==> config.mk <==
export PLATFORM = ihp-sg13g2
export DESIGN_NAME = o_serdes_tri_flat
export DESIGN_NICKNAME = d
export VERILOG_FILES = /design/src/rtl/o_serdes_tri_pkg.sv /design/src/rtl/o_serdes_tri_if.sv /design/src/rtl/o_serdes_tri_shreg.sv /design/src/rtl/o_serdes_tri.sv /design/src/flat_wrapper.sv
export SDC_FILE = /design/constraint.sdc
export NUM_CORES = 1
export LEC_CHECK = 0
export ABC_AREA = 1
export BUFFER_PORTS_ARGS = -buffer_cell sg13g2_buf_2
export CAP_MARGIN = 30
export CORE_AREA = 20 20 83 86
export DETAILED_ROUTE_END_ITERATION = 8
export DIE_AREA = 0 0 103 106
export GPL_TIMING_DRIVEN = 1
export SYNTH_ARGS = -nofsm -noshare
export SYNTH_HDL_FRONTEND = slang
export SYNTH_SLANG_ARGS = --single-unit
==> constraint.sdc <==
create_clock -name CLK -period 0.8 [get_ports CLK]
set_input_delay 0.24 -clock CLK [delete_from_list [all_inputs] [get_ports CLK]]
set_output_delay 0.24 -clock CLK [all_outputs]
set_load 0.02 [all_outputs]
==> src/rtl/o_serdes_tri_pkg.sv <==
// Shared types and limits for the o_serdes_tri parallel-to-serial output stage.
package o_serdes_tri_pkg;

    typedef enum logic {
        IDLE  = 1'b0,
        SHIFT = 1'b1
    } state_t;

    localparam int WIDTH_MIN = 3;
    localparam int WIDTH_MAX = 10;

    function automatic bit width_ok(input int w);
        return (w >= WIDTH_MIN) && (w <= WIDTH_MAX);
    endfunction

endpackage

==> src/rtl/o_serdes_tri_if.sv <==
// Word handshake and serial/tristate outputs of o_serdes_tri.
interface o_serdes_tri_if #(parameter int WIDTH = 4);

    logic [WIDTH-1:0] D;
    logic             OE_IN;
    logic             D_VALID;
    logic             D_READY;
    logic             Q;
    logic             T_OUT;
    logic             BUSY;
    logic             WORD_DONE;

    modport master (
        output D, OE_IN, D_VALID,
        input  D_READY, Q, T_OUT, BUSY, WORD_DONE
    );

    modport slave (
        input  D, OE_IN, D_VALID,
        output D_READY, Q, T_OUT, BUSY, WORD_DONE
    );

endinterface

==> src/rtl/o_serdes_tri_shreg.sv <==
// Loadable right-shift register; sout is the next bit to be presented.
module o_serdes_tri_shreg #(
    parameter int WIDTH = 4
) (
    input  logic             clk,
    input  logic             rst,
    input  logic             load,
    input  logic             shift,
    input  logic [WIDTH-1:0] din,
    output logic             sout
);

    logic [WIDTH-1:0] sr;

    always_ff @(posedge clk) begin
        if (rst)
            sr <= '0;
        else if (load)
            sr <= din;
        else if (shift)
            sr <= {1'b0, sr[WIDTH-1:1]};
    end

    assign sout = sr[0];

endmodule

==> src/rtl/o_serdes_tri.sv <==
// Parallel-to-serial output stage, LSB first, with per-word tristate control
// and a one-word holding register for gapless back-to-back transfers.
module o_serdes_tri
    import o_serdes_tri_pkg::*;
#(
    parameter int WIDTH = 4
) (
    input  logic             CLK,
    input  logic             RST,
    o_serdes_tri_if.slave    bus
);

    if (!width_ok(WIDTH)) begin : g_bad_width
        $fatal(1, "o_serdes_tri: WIDTH must be in 3..10");
    end

    localparam int            CW       = $clog2(WIDTH);
    localparam logic [CW-1:0] CNT_LAST = CW'(WIDTH - 1);
    localparam logic [CW-1:0] CNT_PRE  = CW'(WIDTH - 2);

    state_t           state, state_n;
    logic [CW-1:0]    cnt, cnt_n;
    logic [WIDTH-1:0] hold;
    logic             hold_oe, hold_full;
    logic             q_r, t_r, busy_r, wd_r;
    logic             q_n, t_n, busy_n, wd_n;
    logic             load, shift, reload, sout, accept;

    assign accept = bus.D_VALID && !hold_full;

    // Only bits 1.. go into the shifter; bit 0 goes straight to Q on load.
    o_serdes_tri_shreg #(.WIDTH(WIDTH)) u_shreg (
        .clk   (CLK),
        .rst   (RST),
        .load  (load),
        .shift (shift),
        .din   ({1'b0, hold[WIDTH-1:1]}),
        .sout  (sout)
    );

    always_comb begin
        state_n = state;
        cnt_n   = cnt;
        q_n     = 1'b0;
        t_n     = 1'b0;
        busy_n  = 1'b0;
        wd_n    = 1'b0;
        load    = 1'b0;
        shift   = 1'b0;
        reload  = 1'b0;
        case (state)
            IDLE: reload = hold_full;
            SHIFT: begin
                if (cnt == CNT_LAST) begin
                    if (hold_full)
                        reload = 1'b1;
                    else
                        state_n = IDLE;
                end else begin
                    shift  = 1'b1;
                    q_n    = sout;
                    t_n    = t_r;
                    busy_n = 1'b1;
                    cnt_n  = cnt + CW'(1);
                    wd_n   = (cnt == CNT_PRE);
                end
            end
            default: state_n = IDLE;
        endcase
        if (reload) begin
            load    = 1'b1;
            state_n = SHIFT;
            q_n     = hold[0];
            t_n     = hold_oe;
            busy_n  = 1'b1;
            cnt_n   = '0;
        end
    end

    always_ff @(posedge CLK) begin
        if (RST) begin
            state     <= IDLE;
            cnt       <= '0;
            q_r       <= 1'b0;
            t_r       <= 1'b0;
            busy_r    <= 1'b0;
            wd_r      <= 1'b0;
            hold_full <= 1'b0;
        end else begin
            state  <= state_n;
            cnt    <= cnt_n;
            q_r    <= q_n;
            t_r    <= t_n;
            busy_r <= busy_n;
            wd_r   <= wd_n;
            // accept needs an empty holder and load a full one, so never both
            if (accept) begin
                hold      <= bus.D;
                hold_oe   <= bus.OE_IN;
                hold_full <= 1'b1;
            end else if (load) begin
                hold_full <= 1'b0;
            end
        end
    end

    assign bus.D_READY   = !hold_full;
    assign bus.Q         = q_r;
    assign bus.T_OUT     = t_r;
    assign bus.BUSY      = busy_r;
    assign bus.WORD_DONE = wd_r;

endmodule

==> src/flat_wrapper.sv <==
// flat-port wrapper written by rule: the top's interface ports become plain ports
module o_serdes_tri_flat import o_serdes_tri_pkg::*;
#(
    parameter int WIDTH = 4
)
  (CLK, RST, bus_D, bus_OE_IN, bus_D_VALID, bus_D_READY, bus_Q, bus_T_OUT, bus_BUSY, bus_WORD_DONE);
  o_serdes_tri_if #(.WIDTH(WIDTH)) bus_i ();
  input  logic CLK;
  input  logic RST;
  input wire logic [$bits(bus_i.D)-1:0] bus_D;
  input wire logic [$bits(bus_i.OE_IN)-1:0] bus_OE_IN;
  input wire logic [$bits(bus_i.D_VALID)-1:0] bus_D_VALID;
  output wire logic [$bits(bus_i.D_READY)-1:0] bus_D_READY;
  output wire logic [$bits(bus_i.Q)-1:0] bus_Q;
  output wire logic [$bits(bus_i.T_OUT)-1:0] bus_T_OUT;
  output wire logic [$bits(bus_i.BUSY)-1:0] bus_BUSY;
  output wire logic [$bits(bus_i.WORD_DONE)-1:0] bus_WORD_DONE;
  assign bus_i.D = bus_D;
  assign bus_i.OE_IN = bus_OE_IN;
  assign bus_i.D_VALID = bus_D_VALID;
  assign bus_D_READY = bus_i.D_READY;
  assign bus_Q = bus_i.Q;
  assign bus_T_OUT = bus_i.T_OUT;
  assign bus_BUSY = bus_i.BUSY;
  assign bus_WORD_DONE = bus_i.WORD_DONE;
  o_serdes_tri #(.WIDTH(WIDTH)) u_core (.CLK(CLK), .RST(RST), .bus(bus_i));
endmodule
Word-level counts from Yosys, hierarchy flattened
Cells that the tools add are included.
{"block": "op_classes", "n_lt_le_gt_ge": 0, "shift": 0, "n_mul": 0, "n_div": 0, "n_reduce_logical": 8, "muxes": 20, "bitwise_logic": 3, "n_eq_ne": 3, "add_sub_neg": 1}
{"op": "$mux 1", "count": 17}
{"op": "$mux 3", "count": 2}
{"op": "$eq 2x2->1 const B", "count": 2}
{"op": "$reduce_and 2->1", "count": 2}
{"op": "$reduce_bool 2->1", "count": 2}
{"op": "$ne 3x3->1 const B", "count": 1}
{"op": "$not 1->1", "count": 3}
{"op": "$reduce_or 3->1", "count": 1}
{"op": "$add 2x1->2 const B", "count": 1}
{"op": "$pmux 1 s2", "count": 1}
{"op": "$reduce_or 2->1", "count": 1}
{"op": "$logic_and 1x1->1", "count": 1}
{"op": "$logic_not 1->1", "count": 1}
{"block": "totals", "mem_bits_rw": 0, "rom_bits": 0, "output_inout_bits": 5, "regBits": 16, "latchBits": 0, "n_memories": 0, "inputBits": 8, "word_cells": 45}

Depth between registers and ports, before layout
Gate-level depths: netlist of the first run.
{"block": "depth", "word_depth": 6, "ltp_mapped": 7, "depth_no_buf": 7}

Cells and area by module
A second synthesis of the first run with hierarchy kept.
{"block": "unflattened", "hier_cells": 82, "area_unflattened_um2": 1322.7}
{"mod": "o_serdes_tri", "n_inst": 1, "seq_area_each_um2": 587.9, "area_each_um2": 934.4, "cells_per_inst": 54}
{"mod": "o_serdes_tri_shreg", "n_inst": 1, "seq_area_each_um2": 196.0, "area_each_um2": 388.2, "cells_per_inst": 28}

Worst setup path after synthesis of the first run
No wires, ideal clock.
{"block": "synth_path", "path_kind": "register to register", "from": "reg u_core.state", "to": "reg u_core.u_shreg.sr[0]", "synth_period_minus_slack_ps": 701, "slack_ps": 99, "t_arrival_ps": 581, "required_ps": 680, "path_stages_with_launch": 7, "setup_time_ps": 120, "cell_sequence": "dfrbpq_1 > nand2_2 > inv_4 > nand2_1 > nand2_1 > nor2b_1 > nor2b_1"}
{"block": "synth_via", "elab_chain_len": 4}
{"element": "start, declared", "line": "o_serdes_tri.sv:21", "text": "state_t state, state_n;"}
{"element": "start signal, assigned", "line": "o_serdes_tri.sv:90", "text": "state <= state_n;"}
{"element": "$not 1->1", "line": "o_serdes_tri.sv:51", "text": "case (state)"}
{"element": "$pmux 1 s2", "line": "o_serdes_tri.sv:51"}
{"element": "$mux 1", "line": "o_serdes_tri.sv:70", "text": "if (reload) begin"}
{"element": "$mux 3 / $reduce_bool 2->1 (equally long branches)"}
{"element": "end signal, assigned", "line": "o_serdes_tri_shreg.sv:19", "text": "sr <= din;"}
{"element": "end signal, assigned", "line": "o_serdes_tri_shreg.sv:21", "text": "sr <= {1'b0, sr[WIDTH-1:1]};"}
{"element": "end, declared", "line": "o_serdes_tri_shreg.sv:13", "text": "logic [WIDTH-1:0] sr;"}
Parallel ways exist; a longest one is shown, timed or not.
A chain may end at the register's enable or synchronous reset.

Final worst setup path of the first run
{"block": "layout_path", "from": "reg u_core.hold_full", "to": "out bus_D_READY"}
{"block": "layout_via", "elab_chain_len": 1}
{"element": "start, declared", "line": "o_serdes_tri.sv:24", "text": "logic hold_oe, hold_full;"}
{"element": "start signal, assigned", "line": "o_serdes_tri.sv:88", "text": "hold_full <= 1'b0;"}
{"element": "start signal, assigned", "line": "o_serdes_tri.sv:100", "text": "hold_full <= 1'b1;"}
{"element": "start signal, assigned", "line": "o_serdes_tri.sv:102", "text": "hold_full <= 1'b0;"}
{"element": "$logic_not 1->1", "line": "o_serdes_tri.sv:107", "text": "assign bus.D_READY = !hold_full;"}
{"element": "end, declared", "line": "flat_wrapper.sv:13", "text": "output wire logic [$bits(bus_i.D_READY)-1:0] bus_D_READY;"}
No other way between the ends.

==> impl_metrics.csv, run 1 <==
group,metric,value,unit
status,status,"finished, final reports clean",
die,core.rowCount,16,
global_route,gr-total-overflow,0,
cts,cts_buffers,5,
yosys,synth_top_cells_by_area,"dfrbpq_1, mux2_1, nand2_1",
cts,holdBufCountCts,0,
cts,clock-sinks,15,
finish,final-seq-area,740,um2
detailed_routing,wl,1.84,mm
power_and_ir_drop,power_switching,265,uW
power_and_ir_drop,power_leakage,141,nW
worst_setup_path,start_kind,"flip-flop",
global_route,grt_pass1_wl,2.92,mm
finish,area_growth,33.0,%
yosys,syn-cell-area,1190,um2
power_and_ir_drop,ir_worst_vdd,4.44,mV
finish,instances_no_fill,108,
placed_design,dpl.hpwl,1.38,mm
detailed_routing,ant_nets,0,
timing,slew_violations,0,
finish,top_register,"u_core.hold",
yosys,synth_top_area_share,0.619,
die,die_h,106,um
finish,largest_reg_flops,4,
worst_setup_path,required,0.56,ns
global_route,track_usage,0.0266,
die,nWellTaps,0,
worst_setup_path,crit_path_start,"u_core.hold_full",
worst_setup_path,r2r-end,"u_core.u_shreg.sr[1]",
power_and_ir_drop,p_int,1.33,mW
die,start_util,0.314,
worst_setup_path,timing.reg2reg.setup_slack,0.06,ns
detailed_routing,drc,0,
yosys,synth_top_area_cell,"dfrbpq_1",
cts,clk_pin_slew,0.05,ns
yosys,synth_mux_area_frac,0.0765,
timing,slew_headroom,0.933,
hold_path,min_path_cells,2,
placed_design,pre_cts_ws,0.0364,ns
hold_path,holdCritStartpoint,"bus_D[2]",
die,core_area,3770,um2
timing,setup_viol,0,
die,fp.dieW,103,um
timing,tightest_slew,0.168,ns
timing,drv_fanout,0,
finish,nNetsFinal,117,
cts,htreeDepth,2,
global_route,antenna_found_initial,0,
yosys,ys_warn_count,1,
timing,fin_crit_sh,0.935,
placed_design,port_buffers,12,
hold_path,holdPathEnd,"u_core.hold[2]",
yosys,synthCells,61,
power_and_ir_drop,power.share.switching,0.166,
placed_design,gp_congestion,0.503,
global_route,grt_pass1_vias,508,
yosys,synth_comb_area_leader,"simple AND/OR/NAND/NOR gates",
power_and_ir_drop,seqPwrFrac,0.714,
yosys,synth.distinct_cells,17,
finish,fillers,245,
timing,grt_setup_unrepaired,"yes",
cts,clock_latency,0.17,ns
die,design.portCount,13,
detailed_routing,route.vias.total,487,
yosys,synth_compound_area_frac,0.0459,
finish,drive_gt1_frac,0.269,
finish,multi_input_area,396,um2
power_and_ir_drop,power.density,1010,nW/um2
finish,antennaDiodeCount,0,
hold_path,min_path_type,"input port to flip-flop",
worst_setup_path,crit_fanout,7,
finish,final_cell_mix,"buf_2, tiehi, buf_1",
yosys,ys_ff_latch,15,
placed_design,dpl_cell_area,1430,um2
cts,cts_tree,"built",
timing,finalSetupTns,0,ns
finish,layout_commonest_cell,"buf_2",
yosys,synth-simple-area-share,0.199,
cts,cts_buffer_depth,2,
detailed_routing,wl_per_cell,17.0,um
timing,fin_ws,0.0523,ns
worst_setup_path,ff2ff_path_depth,6,
worst_setup_path,r2r_start,"u_core.state",
timing,period_minus_slack,0.748,ns
finish,largestRegisters,"u_core.hold: 4 flops, u_core.u_shreg.sr: 3 flops, u_core.cnt: 2 flops",
timing,fin_skew,0.00320,ns
yosys,syn_avg_cell_area,19.5,um2
worst_setup_path,setup.worst_path.class,"flip-flop to output pin",
finish,final_design_area_no_fill,1580,um2
yosys,synth-seq-area-share,0.619,
power_and_ir_drop,power_frac_clock,0.176,
cts,cts_root_buf,"buf_2",
detailed_routing,avgViaCountPerCell,4.51,
worst_setup_path,cp.arrival,0.51,ns
worst_setup_path,worstSetupEndpointType,"output pin",
placed_design,dp.cells,91,
timing,final_hold_viol_count,0,
global_route,grt_max_degree,8,
yosys,synthXorXnorAreaFrac,0.0122,
detailed_routing,drtIter0Drc,31,
power_and_ir_drop,power_frac_comb,0.111,
die,die-area,10900,um2
power_and_ir_drop,p_total,1.60,mW
job,drv_cap,0,
timing,max_freq,1340,MHz
detailed_routing,drt_pass1_iterations,3,
-- power groups by stage --
stage / Combinational, mW / Sequential, mW / Clock (mW)
after global routing: 0.195 / 1.15 / 0.329
after global placement: 0.148 / 1.15 / 0
after detailed placement: 0.150 / 1.15 / 0
final: 0.177 / 1.14 / 0.281
after CTS: 0.154 / 1.14 / 0.295
after floorplan: 0.0978 / 1.15 / 0
-- worst max path at each step --
stage                     slack (ns)  depth (start not counted)              endpoint
after CTS                       0.02                          2           bus_D_READY
after detailed placement        0.04                          5        u_core.hold_oe
after floorplan                  0.1                          6  u_core.u_shreg.sr[0]
after global routing          -0.008                          5         u_core.cnt[1]
after global placement          0.04                          5        u_core.hold_oe
final                           0.05                          2           bus_D_READY
-- cell usage after synthesis --
master / n
nor2_1: 3
inv_2: 1
inv_4: 2
nand2_2: 2
tiehi: 1
nand2_1: 11
dfrbpq_1: 15
inv_1: 1
xor2_1: 1
buf_4: 1
a21oi_1: 5
nand3_1: 5
o21ai_1: 1
mux2_1: 5
nor3_1: 1
nor2_2: 2
nor2b_1: 4
-- kinds of logic (layout without fill, tap and decap cells) --
kind of cell,Yosys count,in the layout
AOI/OAI and AO/OA,6,6
and+or+nand+nor,28,28
DFF,15,15
buffers and inverters,5,38
muxes,5,5
xor gates and xnor gates,1,1
other,1,15
-- final cells by class --
| cell class | instances | share of cell area |
|---|---|---|
| multi-input cells | 40 | 0.251 |
| inverters | 4 | 0.0218 |
| clock buffers | 5 | 0.0287 |
| tie cells | 15 | 0.0690 |
| flip-flops and latches | 15 | 0.469 |
| repair buffers | 28 | 0.157 |
| clock inverters | 1 | 0.00345 |
-- routing by layer --
layer,up-vias,share of wire,track usage,routed length (um)
Metal4,0,0.0016,0,3
Metal2,197,0.54,0.0644,998
Metal1,288,-,-,-
Metal5,-,0,0,0
Metal3,2,0.46,0.0448,838
-- through the flow --
step	hold WS [ns]	utilization
5_1_grt	0.226	0.418
4_1_cts	0.244	0.394
6_report	0.254	0.418
2_1_floorplan	0.270	-
3_5_place_dp	0.298	0.378
3_3_place_gp	0.291	0.378
-- worst max-delay path, cell delays in order, from the launching register on --
cell and delay, ns:
dfrbpq_2 0.21, inv_4 0.05, buf_8 0.08
-- repair_timing --
item | CTS | global route
setup buffers | 1 | 10
setup endpoints to repair | 1 | 5
gates cloned | 0 | 0
resized for setup | 1 | 4
pin swaps | 0 | 2
Power figures use the tool's default switching activity.
==> inputs of run 2 (changes only) <==
--- a/config.mk
+++ b/config.mk
@@ -7,3 +7,2 @@
 export LEC_CHECK = 0
-export ABC_AREA = 1
 export BUFFER_PORTS_ARGS = -buffer_cell sg13g2_buf_2
@@ -13,3 +12,3 @@
 export DIE_AREA = 0 0 103 106
-export GPL_TIMING_DRIVEN = 1
+export GPL_TIMING_DRIVEN = 0
 export SYNTH_ARGS = -nofsm -noshare
==> constraint.sdc (replaced) <==
create_clock -name CLK -period 0.8 [get_ports CLK]
set_input_delay 0.16 -clock CLK [delete_from_list [all_inputs] [get_ports CLK]]
set_output_delay 0.16 -clock CLK [all_outputs]
set_load 0.02 [all_outputs]
==> impl_metrics.csv, run 2 <==
group,metric,value,unit
timing,fin_crit_sh,0.953,
placed_design,pre_cts_ws,-0.0983,ns
detailed_routing,wl_per_cell,19.9,um
timing,setup_viol,0,
power_and_ir_drop,power_frac_comb,0.095,
hold_path,holdCritStartpoint,"bus_D[0]",
timing,finalSetupTns,0,ns
die,core_area,3770,um2
timing,worst_hold_slack,0.174,ns
status,status,"finished, final reports clean",
global_route,antenna_found_initial,0,
worst_setup_path,r2r-end,"u_core.u_shreg.sr[1]",
placed_design,dpl_cell_area,1460,um2
detailed_routing,avgViaCountPerCell,5.26,
yosys,synth_top_area_cell,"dfrbpq_1",
detailed_routing,drt_pass1_iterations,4,
detailed_routing,ant_nets,0,
global_route,grt_max_degree,9,
placed_design,port_buffers,12,
yosys,synthTopCellsByCount,"dfrbpq_1, a21oi_1, mux2_1, nand2b_1, nor2b_1",
finish,largestRegisters,"u_core.hold: 4 flops, u_core.u_shreg.sr: 3 flops, u_core.cnt: 2 flops",
yosys,synth_top_area_share,0.590,
worst_setup_path,ff2ff_path_depth,4,
detailed_routing,route.metal4.wl,23,um
detailed_routing,drtIter0Drc,50,
detailed_routing,route.vias.total,494,
finish,top_register,"u_core.hold",
finish,drive_gt1_frac,0.287,
hold_path,holdPathEnd,"u_core.hold[0]",
finish,final_cell_mix,"buf_2, tiehi, dfrbpq_1",
finish,area_growth,24.6,%
die,die_h,106,um
finish,multi_input_area,439,um2
global_route,grt_pass1_wl,3.07,mm
yosys,synth_most_common_cell,"dfrbpq_1",
timing,period_minus_slack,0.763,ns
die,design.portCount,13,
power_and_ir_drop,power_frac_clock,0.180,
worst_setup_path,start_kind,"flip-flop",
cts,cts_buffer_depth,2,
hold_path,min_path_cells,2,
detailed_routing,wl_metal3,811,um
cts,clk_pin_slew,0.05,ns
finish,largest_reg_flops,4,
global_route,gr-total-overflow,0,
global_route,grt_pass1_vias,513,
die,nWellTaps,0,
yosys,syn_avg_cell_area,21.5,um2
placed_design,dpl.hpwl,1.44,mm
yosys,synth_top_cells_by_area,"dfrbpq_1, mux2_1, a21oi_1",
cts,htreeDepth,2,
power_and_ir_drop,seqPwrFrac,0.725,
detailed_routing,wl,1.87,mm
finish,fillers,250,
timing,grt_setup_unrepaired,"no",
yosys,synthFlopType,"dfrbpq_1",
power_and_ir_drop,power_switching,247,uW
timing,tightest_slew,0.139,ns
die,core.rowCount,16,
cts,cts_buffers,5,
power_and_ir_drop,ir_worst_vdd,8.66,mV
yosys,synth-seq-area-share,0.590,
cts,cts_tree,"built",
yosys,synthCells,58,
finish,nNetsFinal,103,
hold_path,min_path_type,"input port to flip-flop",
job,drv_cap,0,
power_and_ir_drop,power.share.switching,0.158,
die,die-area,10900,um2
worst_setup_path,required,0.83,ns
worst_setup_path,r2r_start,"u_core.state",
cts,holdBufCountCts,0,
finish,layout_commonest_cell,"buf_2",
timing,final_hold_viol_count,0,
timing,drv_fanout,0,
cts,clock-sinks,15,
finish,final-seq-area,738,um2
finish,fin_util,0.411,
yosys,syn-cell-area,1240,um2
worst_setup_path,crit_fanout,8,
yosys,ys_ff_latch,15,
timing,fin_ws,0.0373,ns
power_and_ir_drop,p_int,1.32,mW
timing,fin_skew,0.00219,ns
power_and_ir_drop,power.density,1010,nW/um2
cts,clock_latency,0.17,ns
placed_design,gp_congestion,0.473,
detailed_routing,drc,0,
timing,slew_headroom,0.945,
finish,final_design_area_no_fill,1550,um2
placed_design,dp.cells,85,
worst_setup_path,setup.worst_path.class,"flip-flop to flip-flop",
worst_setup_path,worstSetupEndpointType,"flip-flop",
global_route,track_usage,0.0268,
finish,antennaDiodeCount,0,
yosys,synth.distinct_cells,19,
finish,instances_no_fill,94,
power_and_ir_drop,p_total,1.56,mW
timing,max_freq,1310,MHz
yosys,ys_warn_count,1,
cts,cts_root_buf,"buf_2",
timing,slew_violations,0,
die,start_util,0.330,
worst_setup_path,cp.arrival,0.79,ns
die,fp.dieW,103,um
worst_setup_path,timing.reg2reg.setup_slack,0.04,ns
detailed_routing,drt-metal2-wl,1.04,mm
power_and_ir_drop,power_leakage,143,nW
## run 2: cell count changes after synthesis, sizes merged, moves of 3 or more
| cell | change |
|---|---|
| nand3b | +3 |
| nand3 | -5 |
| nand2 | -11 |
| nand4 | +3 |
| nand2b | +4 |
| and3 | +3 |
| nor2 | -4 |
## run 2: logic make-up after synthesis
kind of cell,share of synthesized area
compound gates,0.0816
buf+inv,0.0539
flops,0.590
mux,0.0875
other cells,0.00583
simple gates,0.181
## run 2: final cells by class
| type | count | share of cell area |
|---|---|---|
| flip-flops and latches | 15 | 0.476 |
| multi-input cells | 38 | 0.283 |
| repair buffers | 16 | 0.0947 |
| tie cells | 15 | 0.0702 |
| clock buffers | 5 | 0.0292 |
| plain buffers | 2 | 0.0246 |
| inverters | 2 | 0.0187 |
| clock inverters | 1 | 0.00351 |
## run 2: repair_timing
item                                    in CTS  in global routing
cloned                                       0                  0
gates resized for setup                      4                  1
endpoints found under the setup margin      10                  7
setup buffers                                0                  3
pin swaps                                    0                  0
## run 2: critical path, cell delays in order, from the launching register on
cell	delay [ns]
dfrbpq_2	0.20
buf_4	0.09
buf_4	0.11
nand2_2	0.08
a221oi_1	0.15
## run 2: power groups by stage
stage | logic, mW | registers (mW) | clock network, mW
after global routing | 0.164 | 1.14 | 0.329
final | 0.149 | 1.13 | 0.281
after detailed placement | 0.139 | 1.15 | 0
after CTS | 0.143 | 1.14 | 0.295
after floorplan | 0.0961 | 1.14 | 0
after global placement | 0.135 | 1.15 | 0
## run 2: worst max path at each step
stage | startpoint | to | slack (ns) | cells after the start
6_report | u_core.state | u_core.u_shreg.sr[1] | 0.04 | 4
5_1_grt | u_core.state | u_core.u_shreg.sr[1] | 0.0002 | 4
4_1_cts | u_core.hold_full | u_core.hold[2] | 0.02 | 4
3_5_place_dp | u_core.state | u_core.u_shreg.sr[1] | -0.1 | 4
3_3_place_gp | RST | u_core.hold[3] | -0.03 | 5
2_1_floorplan | u_core.hold_full | u_core.hold[0] | 0.03 | 4
## run 2: per-layer routing
layer   track usage  share of wire
Metal4            0          0.012
Metal5            0              0
Metal2       0.0690           0.55
Metal3       0.0421           0.43
==> inputs of run 3 (changes only) <==
GPL_ROUTABILITY_DRIVEN = 0   (was default)
clock period = 0.9 ns   (was 0.8 ns; I/O delays follow)
==> impl_metrics.csv, run 3 (synthesized netlist as in run 2, its figures left out) <==
group,metric,value,unit
die,design.portCount,13,
power_and_ir_drop,power_frac_clock,0.183,
placed_design,pre_cts_ws,0.00166,ns
worst_setup_path,crit_slowest_cell,"dfrbpq_1",
finish,drive_gt1_frac,0.264,
cts,clk_pin_slew,0.05,ns
finish,area_growth,22.0,%
finish,largestRegisters,"u_core.hold: 4 flops, u_core.u_shreg.sr: 3 flops, u_core.cnt: 2 flops",
finish,nNetsFinal,100,
global_route,grt_pass1_vias,518,
die,nWellTaps,0,
cts,clock_latency,0.18,ns
power_and_ir_drop,power.density,912,nW/um2
timing,finalSetupTns,0,ns
timing,final_hold_viol_count,0,
die,core.rowCount,16,
cts,cts_setup_buffers,0,
worst_setup_path,worstSetupEndpointType,"output pin",
worst_setup_path,cp_slowest_stage_delay,0.30,ns
timing,fin_skew,0.00337,ns
die,core_area,3770,um2
worst_setup_path,crit_fanout,8,
timing,fin_crit_sh,0.923,
cts,holdBufCountCts,0,
power_and_ir_drop,seqPwrFrac,0.726,
timing,grt_setup_unrepaired,"no",
power_and_ir_drop,power.share.switching,0.160,
timing,setup_viol,0,
timing,slew_violations,0,
timing,fin_ws,0.0694,ns
worst_setup_path,crit_chain,"inv_4 > buf_2",
detailed_routing,drt_pass1_iterations,3,
global_route,track_usage,0.0268,
die,start_util,0.330,
detailed_routing,ant_nets,0,
timing,slew_headroom,0.924,
finish,top_register,"u_core.hold",
cts,cts_buffer_depth,2,
finish,antennaDiodeCount,0,
finish,final_cell_mix,"buf_2, dfrbpq_1, tiehi",
detailed_routing,avgViaCountPerCell,5.29,
timing,tightest_slew,0.190,ns
finish,fin_util,0.402,
power_and_ir_drop,power_leakage,145,nW
cts,clock-sinks,15,
global_route,grt_max_degree,9,
finish,layout_commonest_cell,"buf_2",
hold_path,min_path_type,"input port to flip-flop",
placed_design,port_buffers,12,
die,fp.dieW,103,um
global_route,grt_pass1_wl,3.07,mm
detailed_routing,route.vias.total,481,
placed_design,dpl.hpwl,1.44,mm
cts,cts_tree,"built",
power_and_ir_drop,power_frac_comb,0.090,
job,drv_cap,0,
cts,cts_buffers,5,
detailed_routing,wl_per_cell,20.6,um
power_and_ir_drop,ir_worst_vdd,7.81,mV
global_route,gr-total-overflow,0,
power_and_ir_drop,p_int,1.16,mW
power_and_ir_drop,power_switching,222,uW
timing,max_freq,1200,MHz
die,die_h,106,um
worst_setup_path,cp.arrival,0.65,ns
timing,period_minus_slack,0.831,ns
detailed_routing,drtIter0Drc,44,
worst_setup_path,setup.worst_path.class,"flip-flop to output pin",
worst_setup_path,start_kind,"flip-flop",
cts,cts_root_buf,"buf_2",
detailed_routing,wl,1.87,mm
die,die-area,10900,um2
detailed_routing,drc,0,
timing,drv_fanout,0,
global_route,antenna_found_initial,0,
status,status,"finished, final reports clean",
cts,htreeDepth,2,
worst_setup_path,required,0.72,ns
finish,largest_reg_flops,4,
## run 3: power groups by stage
stage	clock (mW)	combinational, mW	sequential, mW
floorplan	0	0.0854	1.01
global placement	0	0.120	1.02
detailed placement	0	0.123	1.02
CTS	0.262	0.125	1.01
global route	0.293	0.138	1.01
finish	0.254	0.125	1.01
## run 3: final timing paths
kind / start / end / slack (ns) / depth (start not counted)
worst max register to register: u_core.hold_full / u_core.hold[2] / 0.07 / 4
worst max-delay path: u_core.hold_full / bus_D_READY / 0.07 / 2
worst min-delay path: bus_D[0] / u_core.hold[0] / 0.19 / 2
worst min register to register: u_core.bus.T_OUT / u_core.bus.T_OUT / 0.30 / 2
## run 3: final cells by class
type | instances | area, um2
multi-input combinational | 38 | 439
inverter | 2 | 29.0
sequential | 15 | 735
fill | 250 | 2260
buffer | 2 | 38.1
timing repair buffer | 13 | 118
clock inverter | 1 | 5.44
tie | 15 | 109
clock buffer | 5 | 45.4
## run 3: metrics by stage
step	area, um2	cells	total power [mW]	hold slack (ns)
final	1520	91	1.39	0.190
after global routing	1520	91	1.44	0.177
after CTS	1520	91	1.39	0.186
after detailed placement	1460	85	1.14	0.293
after global placement	1460	84	1.14	0.297
after floorplan	1350	72	1.10	0.233
## run 3: critical path: cells and delay by family (launching register included)
family | cells | cell delay [ns]
buf+inv | 2 | 0.18
flops | 1 | 0.30
## run 3: layer usage
metal / wire [um] / up-vias / global-route usage
Metal1: - / 268 / -
Metal2: 1060 / 209 / 0.0690
Metal3: 808 / 4 / 0.0421
Metal4: 6 / 0 / 0
Metal5: 0 / - / 0
## run 3: what timing repair did
action / CTS / global route
endpoints found under the hold margin: 0 / 0
gates resized for setup: 1 / 1
setup endpoints to repair: 2 / 2
